This design was run with modified .lib files in place of the original ASAP7 PDK's. Gate delays, capacitances and power were changed (see the excerpt below), so these are not the results of the original ASAP7. The PDK's .lef, .gds and wire RC files are unchanged.

`src/rtl/joy2quad_pkg.sv`:
```
// rtl/joy2quad_pkg.sv - shared direction type, Gray step tables and defaults for joy2quad
package joy2quad_pkg;

  localparam int DEF_CHANNELS   = 2;
  localparam int DEF_DIV_W      = 16;
  localparam int DEF_ACCEL_HOLD = 8;
  localparam int DEF_ACCEL_MAX  = 3;

  typedef enum logic [1:0] {
    IDLE = 2'b00,
    FWD  = 2'b01,
    REV  = 2'b10
  } dir_t;

  // Next phase indexed by current phase: entry i lives at bits [2i+1:2i].
  localparam logic [7:0] GRAY_FWD = {2'b10, 2'b00, 2'b11, 2'b01};
  localparam logic [7:0] GRAY_REV = {2'b01, 2'b11, 2'b00, 2'b10};

  function automatic logic [1:0] gray_step(input logic [1:0] phase, input dir_t dir);
    logic [2:0] idx;
    idx = {phase, 1'b0};
    case (dir)
      FWD:     return GRAY_FWD[idx +: 2];
      REV:     return GRAY_REV[idx +: 2];
      default: return phase;
    endcase
  endfunction

endpackage

```
`src/rtl/quad_chan.sv`:
```
// rtl/quad_chan.sv - one steering channel: direction decode, accelerating divider, Gray phase
module quad_chan
  import joy2quad_pkg::*;
#(
  parameter int DIV_W      = DEF_DIV_W,
  parameter int ACCEL_HOLD = DEF_ACCEL_HOLD,
  parameter int ACCEL_MAX  = DEF_ACCEL_MAX
) (
  input  logic             CLK,
  input  logic             reset,
  input  logic [DIV_W-1:0] clkdiv,
  input  logic             accel_en,
  input  logic             left,
  input  logic             right,
  output logic [1:0]       steer,
  output logic             moving
);

  localparam int LVL_W  = (ACCEL_MAX < 1) ? 1 : $clog2(ACCEL_MAX + 1);
  localparam int HOLD_W = (ACCEL_HOLD < 1) ? 1 : $clog2(ACCEL_HOLD + 1);
  localparam logic [LVL_W-1:0]  LVL_MAX   = LVL_W'(ACCEL_MAX);
  localparam logic [HOLD_W-1:0] HOLD_LAST = HOLD_W'(ACCEL_HOLD - 1);

  // Reload value is period-1 with the period floored at one cycle.
  function automatic logic [DIV_W-1:0] reload_val(input logic [DIV_W-1:0] div,
                                                  input logic [LVL_W-1:0] lvl);
    logic [DIV_W-1:0] p;
    p = div >> lvl;
    return (p == '0) ? '0 : p - DIV_W'(1);
  endfunction

  dir_t              dir, prev_dir;
  logic [1:0]        phase;
  logic [DIV_W-1:0]  div_cnt, cnt, next_div, base_reload;
  logic [LVL_W-1:0]  level, lvl_cur, next_level;
  logic [HOLD_W-1:0] hold_cnt, hold_cur, next_hold;
  logic              fresh, tick, hold_full;

  // A new press or a reversal restarts from a full base period in the same cycle.
  always_comb begin
    dir = IDLE;
    if (right && !left)      dir = FWD;
    else if (left && !right) dir = REV;
    fresh       = (dir != prev_dir);
    base_reload = reload_val(clkdiv, '0);
    cnt         = fresh ? base_reload : div_cnt;
    lvl_cur     = fresh ? '0 : level;
    hold_cur    = fresh ? '0 : hold_cnt;
    tick        = (dir != IDLE) && (cnt == '0);
    hold_full   = (hold_cur == HOLD_LAST);
    next_hold   = hold_cur;
    next_level  = lvl_cur;
    if (tick) begin
      next_hold = hold_full ? '0 : hold_cur + HOLD_W'(1);
      if (hold_full && (lvl_cur < LVL_MAX)) next_level = lvl_cur + LVL_W'(1);
    end
    if (!accel_en) next_level = '0;
    next_div = tick ? reload_val(clkdiv, next_level) : cnt - DIV_W'(1);
  end

  always_ff @(posedge CLK or posedge reset) begin
    if (reset) begin
      phase    <= 2'b00;
      div_cnt  <= '0;
      level    <= '0;
      hold_cnt <= '0;
      prev_dir <= IDLE;
      moving   <= 1'b0;
    end else begin
      prev_dir <= dir;
      moving   <= (dir != IDLE);
      if (dir == IDLE) begin
        div_cnt  <= base_reload;
        level    <= '0;
        hold_cnt <= '0;
      end else begin
        div_cnt  <= next_div;
        level    <= next_level;
        hold_cnt <= next_hold;
        if (tick) phase <= gray_step(phase, dir);
      end
    end
  end

  assign steer = phase;

endmodule

```
`src/rtl/joy2quad_multi.sv`:
```
// rtl/joy2quad_multi.sv - multi-channel joystick to quadrature converter, one quad_chan per channel
module joy2quad_multi
  import joy2quad_pkg::*;
#(
  parameter int CHANNELS   = DEF_CHANNELS,
  parameter int DIV_W      = DEF_DIV_W,
  parameter int ACCEL_HOLD = DEF_ACCEL_HOLD,
  parameter int ACCEL_MAX  = DEF_ACCEL_MAX
) (
  input  logic                  CLK,
  input  logic                  reset,
  input  logic [DIV_W-1:0]      clkdiv,
  input  logic                  accel_en,
  input  logic [CHANNELS-1:0]   left,
  input  logic [CHANNELS-1:0]   right,
  output logic [2*CHANNELS-1:0] steer,
  output logic [CHANNELS-1:0]   moving
);

  for (genvar n = 0; n < CHANNELS; n++) begin : g_chan
    quad_chan #(
      .DIV_W      (DIV_W),
      .ACCEL_HOLD (ACCEL_HOLD),
      .ACCEL_MAX  (ACCEL_MAX)
    ) u_chan (
      .CLK      (CLK),
      .reset    (reset),
      .clkdiv   (clkdiv),
      .accel_en (accel_en),
      .left     (left[n]),
      .right    (right[n]),
      .steer    (steer[2*n +: 2]),
      .moving   (moving[n])
    );
  end

endmodule

```
`config.mk`:
```
export PLATFORM = asap7
export DESIGN_NAME = joy2quad_multi
export DESIGN_NICKNAME = d
export VERILOG_FILES = /design/src/rtl/joy2quad_pkg.sv /design/src/rtl/quad_chan.sv /design/src/rtl/joy2quad_multi.sv
export SDC_FILE = /design/constraint.sdc
export NUM_CORES = 1
export LEC_CHECK = 0
export BUFFER_PORTS_ARGS = -buffer_cell BUFx3_ASAP7_75t_R
export CAP_MARGIN = 5
export CORE_MARGIN = 0.75
export CORE_UTILIZATION = 60
export CORNER = TC
export CTS_CLUSTER_SIZE = 14
export DETAILED_ROUTE_END_ITERATION = 8
export GPL_TIMING_DRIVEN = 1
export PLACE_DENSITY = 0.89
export SKIP_LAST_GASP = 1
export SYNTH_ARGS = -nofsm -noshare
export SYNTH_HDL_FRONTEND = slang
export SYNTH_SLANG_ARGS = --single-unit
export TC_NLDM_LIB_FILES = /design/modified/asap7sc7p5t_AO_RVT_TT_nldm_211120.lib /design/modified/asap7sc7p5t_INVBUF_RVT_TT_nldm_220122.lib /design/modified/asap7sc7p5t_OA_RVT_TT_nldm_211120.lib /design/modified/asap7sc7p5t_SIMPLE_RVT_TT_nldm_211120.lib /design/modified/asap7sc7p5t_SEQ_RVT_TT_nldm_220123.lib
```
`constraint.sdc`:
```
# times in ps, capacitances in fF
create_clock -name CLK -period 1520 [get_ports CLK]
set_clock_uncertainty 10 [all_clocks]
set_input_delay 76 -clock CLK [delete_from_list [all_inputs] [get_ports CLK]]
set_output_delay 76 -clock CLK [all_outputs]
set_load 1 [all_outputs]
```
`asap7_excerpts/config.mk`:
```
# Some lines of asap7/config.mk
# A value set with ?= is a default, which the design's own settings replace.
export DONT_USE_CELLS          = *x1p*_ASAP7* *xp*_ASAP7*
export DONT_USE_CELLS          += SDF* ICG*
export PLACE_DENSITY ?= 0.60
export MIN_ROUTING_LAYER       ?= M2
export MIN_CLK_ROUTING_LAYER   ?= M4
export MAX_ROUTING_LAYER       ?= M7
```
`asap7_excerpts/tech.lef`:
```
# Some lines of asap7/lef/asap7_tech_1x_201209.lef
LAYER M1
  TYPE ROUTING ;
  DIRECTION VERTICAL ;
  PITCH 0.036 ;
  WIDTH 0.018 ;
END M1
LAYER M2
  TYPE ROUTING ;
  DIRECTION HORIZONTAL ;
  WIDTH 0.018 ;
  PITCH 0.045 0.036 ;
END M2
LAYER M3
  TYPE ROUTING ;
  DIRECTION VERTICAL ;
  PITCH 0.036 ;
  WIDTH 0.018 ;
END M3
LAYER M4
  TYPE ROUTING ;
  DIRECTION HORIZONTAL ;
  PITCH 0.048 ;
  WIDTH 0.024 ;
END M4
LAYER M5
  TYPE ROUTING ;
  DIRECTION VERTICAL ;
  PITCH 0.048 ;
  WIDTH 0.024 ;
END M5
LAYER M6
  TYPE ROUTING ;
  DIRECTION HORIZONTAL ;
  PITCH 0.064 ;
  WIDTH 0.032 ;
END M6
LAYER M7
  TYPE ROUTING ;
  DIRECTION VERTICAL ;
  PITCH 0.064 ;
  WIDTH 0.032 ;
  TYPE ROUTING ;
  DIRECTION VERTICAL ;
END M7
# Some lines of asap7/lef/asap7sc7p5t_28_R_1x_220121a.lef
SITE asap7sc7p5t
  CLASS CORE ;
  SIZE 0.054 BY 0.270 ;
END asap7sc7p5t
```
`asap7_excerpts/setRC.tcl`:
```
# Some lines of asap7/setRC.tcl
# kohm/um and fF/um, for estimates until the routed wires are extracted.
set_layer_rc -layer M2 -resistance 4.62311E-02 -capacitance 1.84542E-01
set_layer_rc -layer M3 -resistance 3.63251E-02 -capacitance 1.53955E-01
set_layer_rc -layer M4 -resistance 2.03083E-02 -capacitance 1.89434E-01
set_layer_rc -layer M5 -resistance 1.93005E-02 -capacitance 1.71593E-01
set_layer_rc -layer M6 -resistance 1.18619E-02 -capacitance 1.76146E-01
set_layer_rc -layer M7 -resistance 1.25311E-02 -capacitance 1.47030E-01
set_wire_rc -signal -resistance 3.23151E-02 -capacitance 1.73323E-01
set_wire_rc -clock -resistance 5.13971E-02 -capacitance 1.44549E-01
```
`asap7_excerpts/modified/cells.lib`:
```
/* Modified .lib (not the original ASAP7 values) */
/* Excerpt of the modified library that the flow read. It holds, for a selection of cell families,
   the type with the most instances after synthesis of run 1. It also covers part of the worst setup
   path after synthesis of run 1. Delay tables are given for some arcs of that path, cut to the rows
   and columns near its slews and loads. Where several tables fit an arc's edges, the slowest sets
   its delay; tables that set no delay on this path are left out. Further tables are examples, with
   their first few index points only. Units and nominal conditions, the same in each file, are given
   once. Everything else is left out. */
/* /design/modified/asap7sc7p5t_AO_RVT_TT_nldm_211120.lib (modified) */
library (asap7sc7p5t_AO_RVT_TT_nldm_211120) {
  delay_model : table_lookup;
  capacitive_load_unit (1,ff);
  leakage_power_unit : "1pW";
  time_unit : "1ps";
  voltage_unit : "1V";
  nom_voltage : 0.7;
  lu_table_template (delay_template_7x7_x1) {
    variable_1 : input_net_transition;
    variable_2 : total_output_net_capacitance;
  }
  power_lut_template (power_template_7x7_x1) {
    variable_1 : input_transition_time;
    variable_2 : total_output_net_capacitance;
  }
  cell (AO21x1_ASAP7_75t_R) {
    area : 0.08748;
    leakage_power () {
      value : 92.2131;
    }
    pin (Y) {
      direction : output;
      function : "(A1 * A2) + (B)";
      internal_power () {
        related_pin : "B";
        when : "(!A1 * !A2)";
        rise_power (power_template_7x7_x1) {
          index_1 ("5, 10, 20");
          index_2 ("0.72, 1.44, 2.88");
          values ( \
            "0.139479, 0.145074, 0.149654", \
            "0.133739, 0.139017, 0.143766", \
            "0.128114, 0.132562, 0.138555" \
          );
        }
      }
    }
    pin (A1) {
      direction : input;
      capacitance : 0.633868;
    }
    pin (A2) {
      direction : input;
      capacitance : 0.649823;
    }
    pin (B) {
      direction : input;
      capacitance : 0.65064;
    }
  }
  cell (AOI21x1_ASAP7_75t_R) {
    area : 0.11664;
    pin (Y) {
      direction : output;
      function : "(!A1 * !B) + (!A2 * !B)";
      timing () {
        related_pin : "B";
        timing_sense : negative_unate;
        timing_type : combinational;
        when : "(A1 * !A2)";
        cell_rise (delay_template_7x7_x1) {
          index_1 ("10, 20, 40");
          index_2 ("0.72, 1.44, 2.88");
          values ( \
            "18.1013, 22.6383, 31.4342", \
            "22.9161, 27.6016, 36.2966", \
            "29.5218, 35.8701, 46.3338" \
          );
        }
      }
    }
    pin (A1) {
      direction : input;
      capacitance : 1.26827;
    }
    pin (A2) {
      direction : input;
      capacitance : 1.09815;
    }
    pin (B) {
      direction : input;
      capacitance : 1.29318;
    }
  }
}
/* /design/modified/asap7sc7p5t_INVBUF_RVT_TT_nldm_220122.lib (modified) */
library (asap7sc7p5t_INVBUF_RVT_TT_nldm_211120) {
  lu_table_template (delay_template_7x7_x1) {
    variable_1 : input_net_transition;
    variable_2 : total_output_net_capacitance;
  }
  cell (BUFx2_ASAP7_75t_R) {
    area : 0.0729;
    leakage_power () {
      value : 91.4054;
    }
    pin (Y) {
      direction : output;
      function : "A";
    }
    pin (A) {
      direction : input;
      capacitance : 0.764019;
    }
  }
  cell (BUFx3_ASAP7_75t_R) {
    area : 0.08748;
    pin (Y) {
      direction : output;
      function : "A";
      timing () {
        related_pin : "A";
        timing_sense : positive_unate;
        timing_type : combinational;
        cell_fall (delay_template_7x7_x1) {
          index_1 ("20, 40");
          index_2 ("5.76, 11.52, 23.04");
          values ( \
            "36.0849, 44.4742, 60.8387", \
            "44.3991, 53.0387, 69.249" \
          );
        }
      }
    }
    pin (A) {
      direction : input;
      capacitance : 0.900314;
    }
  }
  cell (INVx1_ASAP7_75t_R) {
    area : 0.04374;
    leakage_power () {
      value : 31.2069;
    }
    pin (Y) {
      direction : output;
      function : "!A";
      timing () {
        related_pin : "A";
        timing_sense : negative_unate;
        timing_type : combinational;
        cell_rise (delay_template_7x7_x1) {
          index_1 ("5, 10");
          index_2 ("0.72, 1.44");
          values ( \
            "7.39065, 10.5301", \
            "9.30832, 12.429" \
          );
        }
      }
    }
    pin (A) {
      direction : input;
      capacitance : 0.675722;
    }
  }
}
/* /design/modified/asap7sc7p5t_OA_RVT_TT_nldm_211120.lib (modified) */
library (asap7sc7p5t_OA_RVT_TT_nldm_211120) {
  lu_table_template (delay_template_7x7_x1) {
    variable_1 : input_net_transition;
    variable_2 : total_output_net_capacitance;
  }
  power_lut_template (power_template_7x7_x1) {
    variable_1 : input_transition_time;
    variable_2 : total_output_net_capacitance;
  }
  cell (OA21x2_ASAP7_75t_R) {
    area : 0.10206;
    leakage_power () {
      value : 103.137;
    }
    pin (Y) {
      direction : output;
      function : "(A1 * B) + (A2 * B)";
      internal_power () {
        related_pin : "B";
        when : "(!A1 * A2)";
        rise_power (power_template_7x7_x1) {
          index_1 ("5, 10, 20");
          index_2 ("1.44, 2.88, 5.76");
          values ( \
            "0.217973, 0.228506, 0.239193", \
            "0.213326, 0.223542, 0.234502", \
            "0.208074, 0.212804, 0.224707" \
          );
        }
      }
    }
    pin (A1) {
      direction : input;
      capacitance : 0.626793;
    }
    pin (A2) {
      direction : input;
      capacitance : 0.660927;
    }
    pin (B) {
      direction : input;
      capacitance : 0.647099;
    }
  }
  cell (OAI21x1_ASAP7_75t_R) {
    area : 0.11664;
    pin (Y) {
      direction : output;
      function : "(!A1 * !A2) + (!B)";
      timing () {
        related_pin : "A1";
        timing_sense : negative_unate;
        timing_type : combinational;
        cell_fall (delay_template_7x7_x1) {
          index_1 ("20, 40, 80");
          index_2 ("1.44, 2.88");
          values ( \
            "13.1274, 17.6548", \
            "16.243, 21.5739", \
            "20.5832, 27.3652" \
          );
        }
      }
    }
    pin (A1) {
      direction : input;
      capacitance : 1.25701;
    }
    pin (A2) {
      direction : input;
      capacitance : 1.07632;
    }
    pin (B) {
      direction : input;
      capacitance : 1.41328;
    }
  }
}
/* /design/modified/asap7sc7p5t_SIMPLE_RVT_TT_nldm_211120.lib (modified) */
library (asap7sc7p5t_SIMPLE_RVT_TT_nldm_211120) {
  lu_table_template (delay_template_7x7_x1) {
    variable_1 : input_net_transition;
    variable_2 : total_output_net_capacitance;
  }
  cell (AND2x2_ASAP7_75t_R) {
    area : 0.08748;
    leakage_power () {
      value : 85.378;
    }
    pin (Y) {
      direction : output;
      function : "(A * B)";
      timing () {
        related_pin : "A";
        timing_sense : positive_unate;
        timing_type : combinational;
        cell_rise (delay_template_7x7_x1) {
          index_1 ("5, 10, 20");
          index_2 ("1.44, 2.88");
          values ( \
            "18.6405, 22.0778", \
            "19.8025, 23.2294", \
            "22.017, 25.4381" \
          );
        }
      }
    }
    pin (A) {
      direction : input;
      capacitance : 0.531659;
    }
    pin (B) {
      direction : input;
      capacitance : 0.578954;
    }
  }
  cell (NAND2x1_ASAP7_75t_R) {
    area : 0.08748;
    leakage_power () {
      value : 60.2154;
    }
    pin (Y) {
      direction : output;
      function : "(!A) + (!B)";
      timing () {
        related_pin : "A";
        timing_sense : negative_unate;
        timing_type : combinational;
        cell_rise (delay_template_7x7_x1) {
          index_1 ("5, 10, 20");
          index_2 ("0.72, 1.44, 2.88");
          values ( \
            "13.2827, 17.0769, 24.4772", \
            "15.4784, 19.3971, 26.7727", \
            "20.1609, 24.0058, 31.4728" \
          );
        }
      }
    }
    pin (A) {
      direction : input;
      capacitance : 1.46547;
    }
    pin (B) {
      direction : input;
      capacitance : 1.46569;
    }
  }
  cell (NOR2x1_ASAP7_75t_R) {
    area : 0.08748;
    leakage_power () {
      value : 82.8834;
    }
    pin (Y) {
      direction : output;
      function : "(!A * !B)";
      timing () {
        related_pin : "A";
        timing_sense : negative_unate;
        timing_type : combinational;
        cell_rise (delay_template_7x7_x1) {
          index_1 ("5, 10, 20");
          index_2 ("0.72, 1.44, 2.88");
          values ( \
            "13.8642, 18.0554, 26.312", \
            "16.1104, 20.3346, 28.6341", \
            "19.6766, 24.377, 32.7211" \
          );
        }
      }
    }
    pin (A) {
      direction : input;
      capacitance : 1.1816;
    }
    pin (B) {
      direction : input;
      capacitance : 1.20027;
    }
  }
  cell (OR4x1_ASAP7_75t_R) {
    area : 0.10206;
    leakage_power () {
      value : 63.0671;
    }
    pin (Y) {
      direction : output;
      function : "(A) + (B) + (C) + (D)";
    }
    pin (A) {
      direction : input;
      capacitance : 0.828683;
    }
    pin (B) {
      direction : input;
      capacitance : 0.767078;
    }
    pin (C) {
      direction : input;
      capacitance : 0.76141;
    }
    pin (D) {
      direction : input;
      capacitance : 0.788452;
    }
  }
  cell (OR4x2_ASAP7_75t_R) {
    area : 0.11664;
    pin (Y) {
      direction : output;
      function : "(A) + (B) + (C) + (D)";
      timing () {
        related_pin : "B";
        timing_sense : positive_unate;
        timing_type : combinational;
        cell_fall (delay_template_7x7_x1) {
          index_1 ("20, 40");
          index_2 ("2.88, 5.76");
          values ( \
            "52.052, 59.6082", \
            "56.8519, 64.4394" \
          );
        }
      }
    }
    pin (A) {
      direction : input;
      capacitance : 0.82601;
    }
    pin (B) {
      direction : input;
      capacitance : 0.766692;
    }
    pin (C) {
      direction : input;
      capacitance : 0.76217;
    }
    pin (D) {
      direction : input;
      capacitance : 0.786376;
    }
  }
  cell (TIEHIx1_ASAP7_75t_R) {
    area : 0.04374;
    leakage_power () {
      value : 0.63132;
    }
    pin (H) {
      direction : output;
      function : "1";
    }
  }
  cell (XNOR2x2_ASAP7_75t_R) {
    area : 0.16038;
    leakage_power () {
      value : 234.172;
    }
    pin (Y) {
      direction : output;
      function : "(A * B) + (!A * !B)";
      timing () {
        related_pin : "A";
        timing_sense : positive_unate;
        timing_type : combinational;
        when : "B";
        cell_rise (delay_template_7x7_x1) {
          index_1 ("5, 10");
          index_2 ("1.44, 2.88");
          values ( \
            "29.9411, 34.9941", \
            "31.5197, 36.5721" \
          );
        }
      }
    }
    pin (A) {
      direction : input;
      capacitance : 1.40062;
    }
    pin (B) {
      direction : input;
      capacitance : 1.3541;
    }
  }
}
/* /design/modified/asap7sc7p5t_SEQ_RVT_TT_nldm_220123.lib (modified) */
library (asap7sc7p5t_SEQ_RVT_TT_nldm_220123) {
  lu_table_template (delay_template_7x7) {
    variable_1 : input_net_transition;
    variable_2 : total_output_net_capacitance;
  }
  power_lut_template (passive_power_template_7x1) {
    variable_1 : input_transition_time;
  }
  cell (DFFASRHQNx1_ASAP7_75t_R) {
    area : 0.37908;
    leakage_power () {
      value : 242.386;
    }
    pin (QN) {
      direction : output;
      function : "IQN";
      timing () {
        related_pin : "CLK";
        timing_sense : non_unate;
        timing_type : rising_edge;
        cell_rise (delay_template_7x7) {
          index_1 ("5, 10");
          index_2 ("0.72, 1.44");
          values ( \
            "65.1332, 71.7202", \
            "67.3236, 73.9084" \
          );
        }
      }
    }
    pin (CLK) {
      direction : input;
      capacitance : 0.606398;
      internal_power () {
        when : "(!D * !RESETN * !SETN * !QN)";
        rise_power (passive_power_template_7x1) {
          index_1 ("5, 10");
          values ( \
            "0.368479, 0.364469" \
          );
        }
      }
    }
    pin (D) {
      direction : input;
      capacitance : 0.735799;
    }
    pin (RESETN) {
      direction : input;
      capacitance : 0.969125;
    }
    pin (SETN) {
      direction : input;
      capacitance : 1.41408;
    }
    ff (IQN,IQNN) {
      clear : "!SETN";
      clocked_on : "CLK";
      next_state : "!D";
      preset : "!RESETN";
    }
  }
}
```
(results with the modified .lib)
# Yosys cells after proc, flatten, opt, wreduce, memory -nomap -nowiden
# Cells that the tools add are included.
# W data, S select, Z words.
word_totals:
  out_inout_bits: 6
  inputBits: 23
  wordCells: 97
  ff_bits: 54
op_classes:
  bitwise_logic: 2
  eq_ne: 8
  order_cmp: 2
  addsub: 9
  n_shift: 6
  reduce_logical: 25
  mux: 33
ops:
  columns: ["operator", "count"]
  rows:
  - ["$mux W16", 9]
  - ["$logic_not A16 Y1", 5]
  - ["$sub A16 B1 Y16 const B", 5]
  - ["$mux W4", 8]
  - ["$shiftx A8 B4 Y2 const A", 4]
  - ["$shr A16 B2 Y16", 2]
  - ["$mux W2", 14]
  - ["$add A4 B1 Y4 const B", 2]
  - ["$eq A4 B3 Y1 const B", 2]
  - ["$logic_and A1 B1 Y1", 8]
  - ["$pmux W2 S2", 2]
  - ["$reduce_bool A2 Y1", 4]
  - ["$reduce_and A3 Y1", 2]
  - ["$add A2 B1 Y2 const B", 2]
  - ["$eq A2 B1 Y1 const B", 2]
  - ["$eq A2 B2 Y1 const B", 2]
  - ["$logic_not A1 Y1", 4]
  - ["$logic_not A2 Y1", 2]
  - ["$lt A2 B2 Y1 const B", 2]
  - ["$ne A2 B2 Y1", 2]
  - ["$not A1 Y1", 2]

# Depth between registers and ports, before layout
# Gate-level depths: netlist of run 1.
logic_depth:
  depth_word: 16
  depth_mapped: 19

# Cells and area by module
# A second synthesis of run 1 with hierarchy kept.
unflattened:
  cells_unflattened: 855
  hier_area_um2: 108.694
modules_own_cells:
  columns: ["mod", "n_inst", "area_each_um2", "seq_area_each_um2", "cells_each"]
  rows:
  - ["quad_chan (g_chan[0].u_chan)", 1, 54.485, 10.235, 432]
  - ["quad_chan (g_chan[1].u_chan)", 1, 54.208, 10.235, 423]

# Worst setup path before layout of run 1
# OpenSTA, ideal clock, no wires.
synth_path:
  path_type: "input-to-reg"
  start: "input port clkdiv[11]"
  end: "register g_chan[0].u_chan.div_cnt[3]"
  path_buffers: 4
  path_slack_ps: 676.2
  arrival_ps: 801.9
  cell_stages: 17
  cell_sequence: "BUFx6f -> OR4x2 -> OR4x2 -> BUFx6f -> OAI21x1 -> AOI21x1 -> OR4x2 -> OR4x2 -> BUFx6f -> OAI22x1 -> AO221x1 -> AO211x2 -> OR3x1 -> OAI21x1 -> BUFx3 -> OA21x2 -> AOI21x1"
synth_between:
  elab_chain_cells: 12
  elab_cells_between_ends: 15
  cone_classes: "add/sub: 3; shift: 1; mux: 7; reduce/logical: 4"
synth_rtl:
  columns: ["element", "line_no", "text"]
  rows:
  - ["from (decl)", "joy2quad_multi.sv:12", "input logic [DIV_W-1:0] clkdiv,"]
  - ["$sub A16 B1 Y16 / $logic_not A16 Y1 (equally long branches)", "quad_chan.sv:29", "return (p == '0) ? '0 : p - DIV_W'(1);"]
  - ["$mux W16", "quad_chan.sv:29", null]
  - ["$mux W16", "quad_chan.sv:46", "cnt = fresh ? base_reload : div_cnt;"]
  - ["$logic_not A16 Y1", "quad_chan.sv:49", "tick = (dir != IDLE) && (cnt == '0);"]
  - ["$logic_and A1 B1 Y1", "quad_chan.sv:49", null]
  - ["$mux W2", "quad_chan.sv:53", "if (tick) begin"]
  - ["$mux W2", "quad_chan.sv:57", "if (!accel_en) next_level = '0;"]
  - ["$shr A16 B2 Y16", "quad_chan.sv:28", "p = div >> lvl;"]
  - ["$sub A16 B1 Y16 / $logic_not A16 Y1 (equally long branches)", "quad_chan.sv:29", null]
  - ["$mux W16", "quad_chan.sv:29", null]
  - ["$mux W16", "quad_chan.sv:58", "next_div = tick ? reload_val(clkdiv, next_level) : cnt - DIV_W'(1);"]
  - ["$mux W16 *", "quad_chan.sv:72", "if (dir == IDLE) begin"]
  - ["to (signal assigned)", "quad_chan.sv:73", "div_cnt <= base_reload;"]
  - ["to (signal assigned)", "quad_chan.sv:77", "div_cnt <= next_div;"]
  - ["to (decl)", "quad_chan.sv:34", "logic [DIV_W-1:0] div_cnt, cnt, next_div, base_reload;"]
# Mark *: on every way between the ends. The rest lies on a longest branch, timed or not.
# A chain may end at the register's enable or synchronous reset.

# Worst setup path in the final report of run 1
layout_path:
  start: "input port right[0]"
  end: "register g_chan[0].u_chan.div_cnt[1]"
layout_between:
  elab_chain_cells: 16
  elab_cells_between_ends: 27
  cone_classes: "add/sub: 3; order compare: 1; eq/ne: 2; shift: 1; mux: 11; reduce/logical: 9"
layout_rtl:
  columns: ["element", "line_no", "text"]
  rows:
  - ["from (decl)", "joy2quad_multi.sv:15", "input logic [CHANNELS-1:0] right,"]
  - ["$logic_not A1 Y1", "quad_chan.sv:43", "else if (left && !right) dir = REV;"]
  - ["$logic_and A1 B1 Y1", "quad_chan.sv:43", null]
  - ["$mux W2", "quad_chan.sv:43", null]
  - ["$mux W2 *", "quad_chan.sv:42", "if (right && !left) dir = FWD;"]
  - ["$ne A2 B2 Y1", "quad_chan.sv:44", "fresh = (dir != prev_dir);"]
  - ["$mux W2 / $mux W4 (equally long branches)", "quad_chan.sv:47, quad_chan.sv:48", null]
  - ["$lt A2 B2 Y1 / $eq A4 B3 Y1 (equally long branches)", "quad_chan.sv:55, quad_chan.sv:50", null]
  - ["$logic_and A1 B1 Y1", "quad_chan.sv:55", "if (hold_full && (lvl_cur < LVL_MAX)) next_level = lvl_cur + LVL_W'(1);"]
  - ["$mux W2", "quad_chan.sv:55", null]
  - ["$mux W2", "quad_chan.sv:53", null]
  - ["$mux W2", "quad_chan.sv:57", null]
  - ["$shr A16 B2 Y16", "quad_chan.sv:28", null]
  - ["$sub A16 B1 Y16 / $logic_not A16 Y1 (equally long branches)", "quad_chan.sv:29", null]
  - ["$mux W16", "quad_chan.sv:29", null]
  - ["$mux W16", "quad_chan.sv:58", null]
  - ["$mux W16 *", "quad_chan.sv:72", null]
# Marked as above.

# The excerpt's cells in the synthesized netlist of run 1
synth_cell_usage:
  columns: ["cell_type", "count", "total_area_um2"]
  rows:
  - ["AO21x1", 77, 6.736]
  - ["OA21x2", 65, 6.634]
  - ["AND2x2", 58, 5.074]
  - ["DFFASRHQNx1", 54, 20.470]
  - ["XNOR2x2", 39, 6.255]
  - ["BUFx2", 37, 2.697]
  - ["INVx1", 37, 1.618]
  - ["OR4x1", 30, 3.062]
  - ["OAI21x1", 29, 3.383]
  - ["NAND2x1", 27, 2.362]
  - ["NOR2x1", 24, 2.100]
  - ["AOI21x1", 22, 2.566]
  - ["OR4x2", 6, 0.700]
  - ["BUFx3", 6, 0.525]
  - ["TIEHIx1", 1, 0.044]
  - ["other types (30)", 224, 28.198]
  - ["total", 736, 92.423]

# Slew, load and delay along the worst setup path after synthesis of run 1
# OpenSTA, ideal clock, no wires.
synth_path_start:
  path_type: "input-to-reg"
  port_arrival_ps: 76.0
synth_arcs:
  columns: ["cell_type", "arc", "edge_in_out", "input_transition_ps", "fanout", "output_load_fF", "cell_delay_ps"]
  rows:
  - ["BUFx6f", "A -> Y", "fall -> fall", 0.0, 9, 6.92, 22.0]
  - ["OR4x2", "A -> Y", "fall -> fall", 16.2, 7, 5.60, 55.6]
  - ["OR4x2", "C -> Y", "fall -> fall", 32.7, 4, 5.96, 64.1]
  - ["BUFx6f", "A -> Y", "fall -> fall", 34.1, 10, 8.25, 38.0]
  - ["OAI21x1", "B -> Y", "fall -> rise", 19.0, 3, 2.54, 14.8]
  - ["AOI21x1", "A1 -> Y", "rise -> fall", 30.9, 3, 3.04, 35.3]
  - ["OR4x2", "A -> Y", "fall -> fall", 43.4, 4, 4.80, 61.0]
  - ["OR4x2", "B -> Y", "fall -> fall", 30.0, 3, 3.96, 57.3]
  - ["BUFx6f", "A -> Y", "fall -> fall", 26.9, 10, 7.31, 34.3]
  - ["OAI22x1", "B1 -> Y", "fall -> rise", 17.3, 5, 5.27, 33.6]
  - ["AO221x1", "A2 -> Y", "rise -> rise", 59.0, 4, 2.94, 73.9]
  - ["AO211x2", "A1 -> Y", "rise -> rise", 50.1, 8, 7.71, 84.9]
  - ["OR3x1", "A -> Y", "rise -> rise", 61.5, 4, 3.94, 38.3]
  - ["OAI21x1", "A1 -> Y", "rise -> fall", 38.6, 2, 1.52, 16.3]
  - ["BUFx3", "A -> Y", "fall -> fall", 23.9, 10, 11.24, 45.8]
  - ["OA21x2", "A1 -> Y", "fall -> fall", 38.1, 1, 1.29, 31.8]
  - ["AOI21x1", "B -> Y", "fall -> rise", 11.5, 1, 0.74, 18.9]
synth_capture:
  arrival_ps: 801.9
  required_time_ps: 1478.1
  path_slack_ps: 676.2

(results with the modified .lib)
==> flow_summary_export.csv, run 1 <==
group,metric,value,unit
setup_path,crit_path_start,"right[0]",
timing,clock.fmax,0.8953,GHz
setup_path,worst-path-max-fanout,30,
floorplan,coreArea,150.2,sq um
placement,post-place-cells,858,
placement,io_buffer_count,28,
run_status,outcome,"finished, final reports clean",
setup_path,start_kind,"input pin",
clocking,ctsLongestPathBuffers,2,
synth,synthCells,736,
floorplan,dieArea,193.5,sq um
power_and_ir_drop,power,0.1421,mW
setup_path,crit-reg2reg-launch,"g_chan[0].u_chan.prev_dir[0]",
floorplan,pin_count,29,
hold_path,whs_path_depth,3,
routing,ant_nets,0,
routing,wl_per_cell,2.324,microns
grt,grt_start_max_net_pins,31,
power_and_ir_drop,power_leakage,49.59,nW
synth,synth_cell_types,45,
floorplan,std_cell_rows,45,
grt,grt_pass1_wl,3.177,mm
finish,stdcell_count,870,
routing,first_pass_iters,4,
routing,avgViaCountPerCell,8.567,
timing,tns,0,ps
setup_path,cp.required,1570,ps
setup_path,reg2reg_depth,14,
placement,place_congestion,0.6126,
hold_path,min-delay-start,"right[0]",
routing,vias,7453,
timing,max_slew.worst_pin.slew,188.5,ps
grt,grtUsageTotal,12.78,%
routing,drt_iter0_markers,210,
finish,diodes,0,
clocking,cts-root-buf,"BUFx4",
synth,synth-seq-area-share,22.15,%
setup_path,rrSetupSlack,473,ps
synth,ys_ff_latch,54,
finish,mostFrequentLayoutCells,"AO21x1, OA21x2, AND2x2",
flow_run,maxCapViolations,0,
hold_path,hold_path_class,"in2reg",
synth,synth_ff_type,"DFFASRHQNx1",
timing,finalHoldViolCount,0,
clocking,cts_buffers,5,
setup_path,end_kind,"flop",
setup_path,r2r_end,"g_chan[0].u_chan.div_cnt[2]",
setup_path,worstSetupPathType,"in2reg",
clocking,path_clk_slew,42,ps
floorplan,initial_utilization,61.51,%
clocking,clkSinkCount,54,
synth,yosysWarnings,1,
synth,netlist_area,92.42,sq um
clocking,cts_setup_buffers,0,
clocking,cts_tree,"done",
clocking,cts.htree.levels,2,
power_and_ir_drop,ir_drop,0.5070,mV
hold_path,hold_path_end,"g_chan[0].u_chan.prev_dir[0]",
finish,layout-drive-gt1-share,40.00,%
timing,fin_crit_sh,73.48,%
grt,gr-total-overflow,0,
timing,setup_viol,0,
routing,drt_wl_total,2.022,mm
placement,dpl.hpwl,1.550,mm
timing,maxSlewHeadroom,41.11,%
finish,fillCellCount,761,
grt,grt_pass1_vias,6341,
power_and_ir_drop,power_density,1471,nW/um^2
clocking,insertion_delay,87,ps
setup_path,cp.arrival,1167,ps
timing,finalCriticalPeriod,1117,ps
finish,final_common_cell,"AO21x1",
synth,synthArstFlopShare,100.0,%
timing,slew_violations,0,
finish,fin_nets,803,
finish,synthToLayoutAreaGrowth,4.496,%
floorplan,die_y,13.91,microns
synth,avgSynthCellArea,0.1256,sq um
floorplan,die_w,13.91,microns
timing,rsz0062_at_grt,"false",
routing,drc_errors,0,
-- synthesized netlist by cell type, types with 5 or more instances --
master	instances	area (sq um)
OR4x1	30	3.062
OAI21x1	29	3.383
OA22x2	5	0.7290
BUFx3	6	0.5249
AOI21x1	22	2.566
AO221x1	17	2.479
BUFx2	37	2.697
OA31x2	12	2.624
AO21x1	77	6.736
AND2x2	58	5.074
XOR2x2	16	2.566
OR4x2	6	0.6998
OR5x1	6	0.6998
OA21x2	65	6.634
INVx1	37	1.618
NOR3x1	6	0.9623
XNOR2x2	39	6.255
OR2x2	28	2.449
AND3x1	30	2.624
AO31x2	5	1.166
DFFASRHQNx1	54	20.47
NOR2x1	24	2.100
NAND2x1	27	2.362
AO22x1	5	0.6561
BUFx6f	8	1.166
AND4x1	7	0.7144
OR3x1	28	2.449
OA211x2	26	3.033
-- sequential cells by signal, indices dropped and copies added (netlist names) --
register	cells
g_chan.u_chan.div_cnt	32
g_chan.u_chan.moving	2
g_chan.u_chan.hold_cnt	8
g_chan.u_chan.steer	4
g_chan.u_chan.prev_dir	4
g_chan.u_chan.level	4
-- where the power goes --
part           leakage [nW]  switching, mW  internal [mW]
combinational          41.4         0.0335         0.0317
clock                 0.431         0.0160        0.00592
sequential             7.76        0.00320         0.0517
total                  49.6         0.0527         0.0893
-- worst max path at each step --
stage,end,cells after the start
2_1_floorplan,g_chan[0].u_chan.div_cnt[3],17
3_3_place_gp,g_chan[0].u_chan.div_cnt[1],16
4_1_cts,g_chan[0].u_chan.div_cnt[1],17
6_report,g_chan[0].u_chan.div_cnt[1],17
5_1_grt,g_chan[0].u_chan.div_cnt[1],17
3_5_place_dp,g_chan[0].u_chan.div_cnt[1],16
-- through the flow --
step / util, % / cell area [sq um] / setup slack [ps] / hold WS, ps
final: 64.28 / 96.58 / 403.0 / 19.87
after floorplan: - / 94.74 / 676.2 / 69.74
after CTS: 64.18 / 96.43 / 426.0 / 0.4143
after detailed placement: 63.64 / 95.62 / 358.9 / 84.71
after global routing: 64.28 / 96.58 / 381.7 / 15.75
after global placement: 63.64 / 95.62 / 376.7 / 82.51
-- cell type report --
class | instances | area [sq um] | area share, %
Clock buffer | 5 | 0.5103 | 0.5284
Clock inverter | 2 | 0.08748 | 0.09058
Inverter | 38 | 1.691 | 1.751
Multi-Input combinational cell | 592 | 65.84 | 68.18
Sequential cell | 54 | 20.47 | 21.20
Tap cell | 90 | 2.624 | 2.717
Tie cell | 54 | 2.362 | 2.446
Timing Repair Buffer | 35 | 2.989 | 3.095
-- kinds of logic after synthesis --
| group | synth area share, % |
|---|---|
| buffers and inverters | 6.563 |
| AO/OA/AOI/OAI | 34.99 |
| AND/OR/NAND/NOR | 26.33 |
| other | 0.04733 |
| flip-flops | 22.15 |
| XOR/XNOR | 9.923 |
-- timing repair --
| item | CTS | global route |
|---|---|---|
| gates resized for setup | 0 | 0 |
| hold buffers | 3 | 2 |
| endpoints found under the hold margin | 8 | 2 |
-- critical path: stages --
cell	delay (ps)
BUFx2	19
BUFx3	29
XNOR2x2	82
INVx2	80
OR3x1	54
AND3x1	105
AOI21x1	62
OR4x2	71
OR4x2	99
OAI21x1	117
AND2x2	42
AO221x1	48
AO211x2	88
OR3x1	40
OAI21x1	53
OA22x2	52
AOI21x1	22
-- layer usage --
layer,up-vias,routed length (microns),share of wire (%),GRT usage (%)
M1,2708,-,-,-
M2,4019,691,34,31.16
M3,679,1006,50,26.02
M4,47,288,14,2.328
M5,0,35,1.7,2.436
M6,0,0,0,0
M7,-,0,0,0
(Power assumes the default switching activity.)
==> inputs of run 2 (changes only) <==
--- a/config.mk
+++ b/config.mk
@@ -8,7 +8,7 @@
 export BUFFER_PORTS_ARGS = -buffer_cell BUFx3_ASAP7_75t_R
 export CAP_MARGIN = 5
 export CORE_MARGIN = 0.75
-export CORE_UTILIZATION = 60
+export CORE_UTILIZATION = 57
 export CORNER = TC
 export CTS_CLUSTER_SIZE = 14
 export DETAILED_ROUTE_END_ITERATION = 8
==> constraint.sdc (replaced) <==
# times in ps, capacitances in fF
create_clock -name CLK -period 971 [get_ports CLK]
set_clock_uncertainty 10 [all_clocks]
set_input_delay 48.55 -clock CLK [delete_from_list [all_inputs] [get_ports CLK]]
set_output_delay 48.55 -clock CLK [all_outputs]
set_load 1 [all_outputs]
(results with the modified .lib)
==> flow_summary_export.csv, run 2 (synthesis gave the netlist of run 1 again) <==
group,metric,value,unit
routing,avgViaCountPerCell,8.195,
timing,rsz0062_at_grt,"false",
grt,use_m4,2.465,%
setup_path,crit_path_start,"g_chan[1].u_chan.prev_dir[1]",
finish,final_common_cell,"AO21x1",
timing,finalHoldViolCount,0,
floorplan,std_cell_rows,46,
flow_run,maxCapViolations,0,
timing,maxSlewHeadroom,24.57,%
setup_path,slowest_stage,"DFFASRHQNx1",
hold_path,min-delay-start,"accel_en",
setup_path,end_kind,"flop",
finish,utilization,62.68,%
clocking,cts_buffers,5,
finish,synthToLayoutAreaGrowth,6.893,%
timing,clock.fmax,1.062,GHz
floorplan,coreArea,157.6,sq um
hold_path,whs_path_depth,3,
routing,first_pass_iters,4,
run_status,outcome,"finished, final reports clean",
setup_path,crit-reg2reg-launch,"g_chan[1].u_chan.prev_dir[1]",
routing,drc_errors,0,
setup_path,start_kind,"flop",
clocking,cts-root-buf,"BUFx4",
routing,drt_iter0_markers,163,
floorplan,initial_utilization,58.64,%
timing,setup_viol,0,
setup_path,cp.required,1045,ps
grt,grt_start_max_net_pins,47,
setup_path,worstSetupPathType,"reg2reg",
finish,top_register,"g_chan.u_chan.div_cnt",
finish,fillCellCount,828,
routing,wl_per_cell,2.210,microns
floorplan,die_y,14.23,microns
clocking,ctsHoldBuffers,13,
setup_path,reg2reg_depth,14,
floorplan,pin_count,29,
clocking,ctsLongestPathBuffers,2,
setup_path,worst-path-max-fanout,20,
finish,fin_nets,827,
setup_path,max_stage_delay,104,ps
floorplan,dieArea,202.6,sq um
timing,finalCriticalPeriod,941.2,ps
grt,grtUsageTotal,12.21,%
clocking,path_clk_slew,45,ps
clocking,cts.htree.levels,2,
placement,io_buffer_count,28,
routing,drt_wl_total,1.980,mm
power_and_ir_drop,ir_drop,0.9708,mV
power_and_ir_drop,power_leakage,51.55,nW
grt,gr-total-overflow,0,
hold_path,hold_path_class,"in2reg",
placement,place_congestion,0.6122,
grt,grt_pass1_wl,3.119,mm
setup_path,path_cells,"INVx1 -> AND4x1 -> OR3x1 -> NOR2x1 -> AOI21x1 -> OR5x1 -> OAI21x1 -> AO21x1 -> OR4x1 -> OR4x2 -> OR2x2 -> OR3x2 -> XNOR2x1 -> AO222x2",
finish,layout-drive-gt1-share,42.04,%
power_and_ir_drop,power_density,2320,nW/um^2
routing,vias,7343,
grt,busiest_layer,"M2",
finish,diodes,0,
clocking,cts_setup_buffers,0,
timing,max_slew.worst_pin.slew,241.4,ps
grt,grt_use_m2,30.78,%
finish,largest_reg_flops,32,
timing,tns,0,ps
clocking,cts_resized,0,
placement,dpl.hpwl,1.521,mm
timing,fin_crit_sh,96.94,%
setup_path,cp.arrival,1015,ps
grt,grt_pass1_vias,6240,
routing,ant_nets,0,
clocking,insertion_delay,87,ps
clocking,clkSinkCount,54,
timing,slew_violations,0,
grt,use_m3,23.80,%
finish,mostFrequentLayoutCells,"AO21x1, OA21x2, AND2x2",
clocking,cts_tree,"done",
finish,largest_registers,"g_chan.u_chan.div_cnt (32), g_chan.u_chan.hold_cnt (8)",
floorplan,die_w,14.23,microns
## run 2: cell types whose count changed in the layout (fill, tap and decap cells not counted), sizes merged
cell  previous run  this run
INV             40        39
BUF             40        65
## run 2: final cells by class
| class | instances | area, sq um | share of cell area [%] |
|---|---|---|---|
| multi-input cells | 592 | 65.84 | 66.65 |
| clock inverters | 1 | 0.08748 | 0.08855 |
| well taps | 92 | 2.683 | 2.715 |
| clock buffers | 6 | 0.6853 | 0.6936 |
| repair buffers | 59 | 4.972 | 5.032 |
| inverters | 38 | 1.691 | 1.712 |
| flip-flops and latches | 54 | 20.47 | 20.72 |
| tie cells | 54 | 2.362 | 2.391 |
## run 2: routing by layer
layer	routed length [microns]	up-vias
M7	0	-
M6	0	0
M5	36	0
M4	275	34
M3	952	591
M2	715	3960
M1	-	2758
## run 2: power by group
part,internal [mW],switching [mW]
logic,0.0514,0.0528
registers,0.0809,0.00491
clock network,0.0126,0.0266
## run 2: final timing paths
path                                                     end  slack [ps]
worst max register to register  g_chan[1].u_chan.div_cnt[13]          30
worst min-delay path               g_chan[0].u_chan.level[0]          11
worst max-delay path            g_chan[1].u_chan.div_cnt[13]          30
worst min register to register  g_chan[0].u_chan.hold_cnt[1]          81
max in group asynchronous       g_chan[0].u_chan.prev_dir[0]         827
min in group asynchronous            g_chan[1].u_chan.moving          19
## run 2: metrics by stage
step	worst slack, ps	instance area [sq um]	cells	power [mW]	hold slack (ps)
floorplan	144.1	94.74	789	0.1795	42.29
global placement	31.71	97.07	876	0.1897	47.51
detailed placement	17.86	97.07	876	0.1905	47.98
CTS	36.33	98.79	896	0.2282	7.808
global route	1.337	98.79	896	0.2346	8.015
finish	29.76	98.79	896	0.2293	10.82
## run 2: critical path: cells and delay by family, from the launching register on
family,cells,cell delay [ps]
AND/OR/NAND/NOR,8,480
flip-flops,1,104
buffers and inverters,1,32
AO/OA/AOI/OAI,4,270
XOR/XNOR,1,32
==> inputs of run 3 (changes only) <==
--- a/config.mk
+++ b/config.mk
@@ -7,6 +7,7 @@
 export LEC_CHECK = 0
 export BUFFER_PORTS_ARGS = -buffer_cell BUFx3_ASAP7_75t_R
 export CAP_MARGIN = 5
+export CORE_ASPECT_RATIO = 1.1
 export CORE_MARGIN = 0.75
 export CORE_UTILIZATION = 57
 export CORNER = TC
@@ -14,6 +15,7 @@
 export DETAILED_ROUTE_END_ITERATION = 8
 export GPL_TIMING_DRIVEN = 1
 export PLACE_DENSITY = 0.89
+export RECOVER_POWER = 50
 export SKIP_LAST_GASP = 1
 export SYNTH_ARGS = -nofsm -noshare
 export SYNTH_HDL_FRONTEND = slang
(results with the modified .lib)
==> flow_summary_export.csv, run 3 (synthesis gave the netlist of run 1 again) <==
group,metric,value,unit
timing,layout_setup_ws,25.70,ps
clocking,ctsHoldBuffers,12,
finish,top_register,"g_chan.u_chan.div_cnt",
timing,fin_crit_sh,97.35,%
finish,final_common_cell,"AO21x1",
setup_path,slowest_stage,"DFFASRHQNx1",
routing,vias,7327,
setup_path,cp.required,1048,ps
power_and_ir_drop,power_density,2378,nW/um^2
finish,diodes,0,
clocking,cts.htree.levels,2,
floorplan,die_w,13.64,microns
floorplan,die_y,14.86,microns
routing,ant_nets,0,
timing,finalCriticalPeriod,945.3,ps
flow_run,maxCapViolations,0,
setup_path,crit-reg2reg-launch,"g_chan[0].u_chan.prev_dir[0]",
setup_path,end_kind,"flop",
floorplan,pin_count,29,
floorplan,std_cell_rows,49,
placement,post_dp_cell_area,96.99,sq um
run_status,outcome,"finished, final reports clean",
routing,drc_errors,0,
floorplan,dieArea,202.6,sq um
setup_path,reg2reg_depth,15,
grt,grt_pass1_vias,6443,
finish,layout-drive-gt1-share,41.70,%
setup_path,cp_top_family,"simple AND/OR/NAND/NOR gates",
grt,grtUsageTotal,12.24,%
timing,clock.fmax,1.058,GHz
timing,slew_violations,0,
setup_path,max_stage_delay,104,ps
routing,first_pass_iters,4,
clocking,insertion_delay,87,ps
routing,wl_per_cell,2.253,microns
timing,max_slew.worst_pin.slew,296.1,ps
grt,gr-total-overflow,0,
grt,grt_pass1_wl,3.192,mm
grt,grt_start_max_net_pins,41,
clocking,clkSinkCount,54,
clocking,cts_setup_buffers,0,
setup_path,worst-path-max-fanout,16,
timing,setup_viol,0,
setup_path,rrSetupSlack,26,ps
placement,place_congestion,0.6255,
placement,dpl.hpwl,1.539,mm
clocking,ctsLongestPathBuffers,2,
finish,mostFrequentLayoutCells,"AO21x1, OA21x2, AND2x2",
timing,tns,0,ps
finish,fin_area,98.78,sq um
placement,dp_slack,38.48,ps
power_and_ir_drop,ir_drop,0.9516,mV
finish,seqCellArea,20.47,sq um
hold_path,hold_path_end,"g_chan[0].u_chan.level[0]",
hold_path,min-delay-start,"accel_en",
routing,avgViaCountPerCell,8.150,
power_and_ir_drop,power_leakage,51.47,nW
finish,largest_reg_flops,32,
timing,maxSlewHeadroom,7.473,%
floorplan,coreArea,160.0,sq um
setup_path,path_cells,"INVx1 -> OR4x1 -> AND3x1 -> BUFx3 -> NOR2x1 -> OR4x1 -> OR4x2 -> OAI22x1 -> NAND2x2 -> AO21x1 -> OR3x1 -> OR4x1 -> OAI21x1 -> AOI21x1 -> OA22x2",
setup_path,worstSetupPathType,"reg2reg",
timing,rsz0062_at_grt,"false",
finish,largest_registers,"g_chan.u_chan.div_cnt (32), g_chan.u_chan.hold_cnt (8)",
clocking,cts_buffers,5,
clocking,cts_tree,"done",
floorplan,initial_utilization,57.75,%
setup_path,start_kind,"flop",
setup_path,cpMostUsedCell,"OR4x1",
hold_path,whs_path_depth,3,
placement,io_buffer_count,28,
finish,multi_input_area,65.84,sq um
hold_path,hold_path_class,"in2reg",
setup_path,cp.arrival,1022,ps
routing,drt_wl_total,2.025,mm
setup_path,r2r_end,"g_chan[0].u_chan.div_cnt[2]",
setup_path,worst-path-buf-inv,2,
finish,fillCellCount,839,
clocking,cts-root-buf,"BUFx4",
finish,fin_nets,823,
clocking,path_clk_slew,47,ps
finish,synthToLayoutAreaGrowth,6.878,%
routing,drt_iter0_markers,201,
clocking,cts_resized,0,
timing,finalHoldViolCount,0,
[run 3: worst register-to-register path, delay by kind of cell (launching register included)]
| family | cells | stage delay (ps) |
|---|---|---|
| compound gates | 5 | 284 |
| buf+inv | 2 | 98 |
| flops | 1 | 104 |
| simple gates | 8 | 450 |
[run 3: cell type report]
type / count / area share [%]
timing repair buffer: 55 / 4.620
tap: 98 / 2.893
sequential: 54 / 20.72
inverter: 38 / 1.697
tie: 54 / 2.391
multi-input combinational: 592 / 66.66
clock inverter: 1 / 0.08856
clock buffer: 7 / 0.9299
[run 3: where the power goes]
group / leakage (nW) / total (mW) / internal (mW) / switching [mW]
registers: 7.76 / 0.0860 / 0.0809 / 0.00504
clock network: 0.874 / 0.0452 / 0.0174 / 0.0277
logic: 42.8 / 0.104 / 0.0508 / 0.0528
total: 51.5 / 0.235 / 0.149 / 0.0856
[run 3: metal layers]
| layer | GRT usage, % | routed length [microns] | vias up |
|---|---|---|---|
| M1 | - | - | 2750 |
| M2 | 30.21 | 702 | 3954 |
| M3 | 25.09 | 1031 | 595 |
| M4 | 2.077 | 265 | 28 |
| M5 | 1.943 | 26 | 0 |
| M6 | 0 | 0 | 0 |
| M7 | 0 | 0 | - |
[run 3: how the worst max path moves through the flow]
stage,to,cells after the start,start,slack (ps)
finish,g_chan[0].u_chan.div_cnt[2],15,g_chan[0].u_chan.prev_dir[0],26
global route,g_chan[0].u_chan.div_cnt[2],15,g_chan[0].u_chan.prev_dir[0],3
CTS,g_chan[0].u_chan.div_cnt[1],14,g_chan[0].u_chan.prev_dir[0],37
detailed placement,g_chan[0].u_chan.div_cnt[2],15,clkdiv[14],38
global placement,g_chan[0].u_chan.div_cnt[1],14,clkdiv[14],51
floorplan,g_chan[0].u_chan.div_cnt[3],17,g_chan[0].u_chan.prev_dir[0],144
[run 3: through the flow]
step | util (%) | hold slack (ps) | std cells | total power, mW
floorplan | - | 42.29 | 789 | 0.1795
global placement | 60.61 | 57.43 | 879 | 0.1895
detailed placement | 60.61 | 57.04 | 879 | 0.1902
CTS | 61.78 | 1.750 | 899 | 0.2341
global route | 61.73 | 4.646 | 899 | 0.2409
finish | 61.73 | 5.705 | 899 | 0.2349
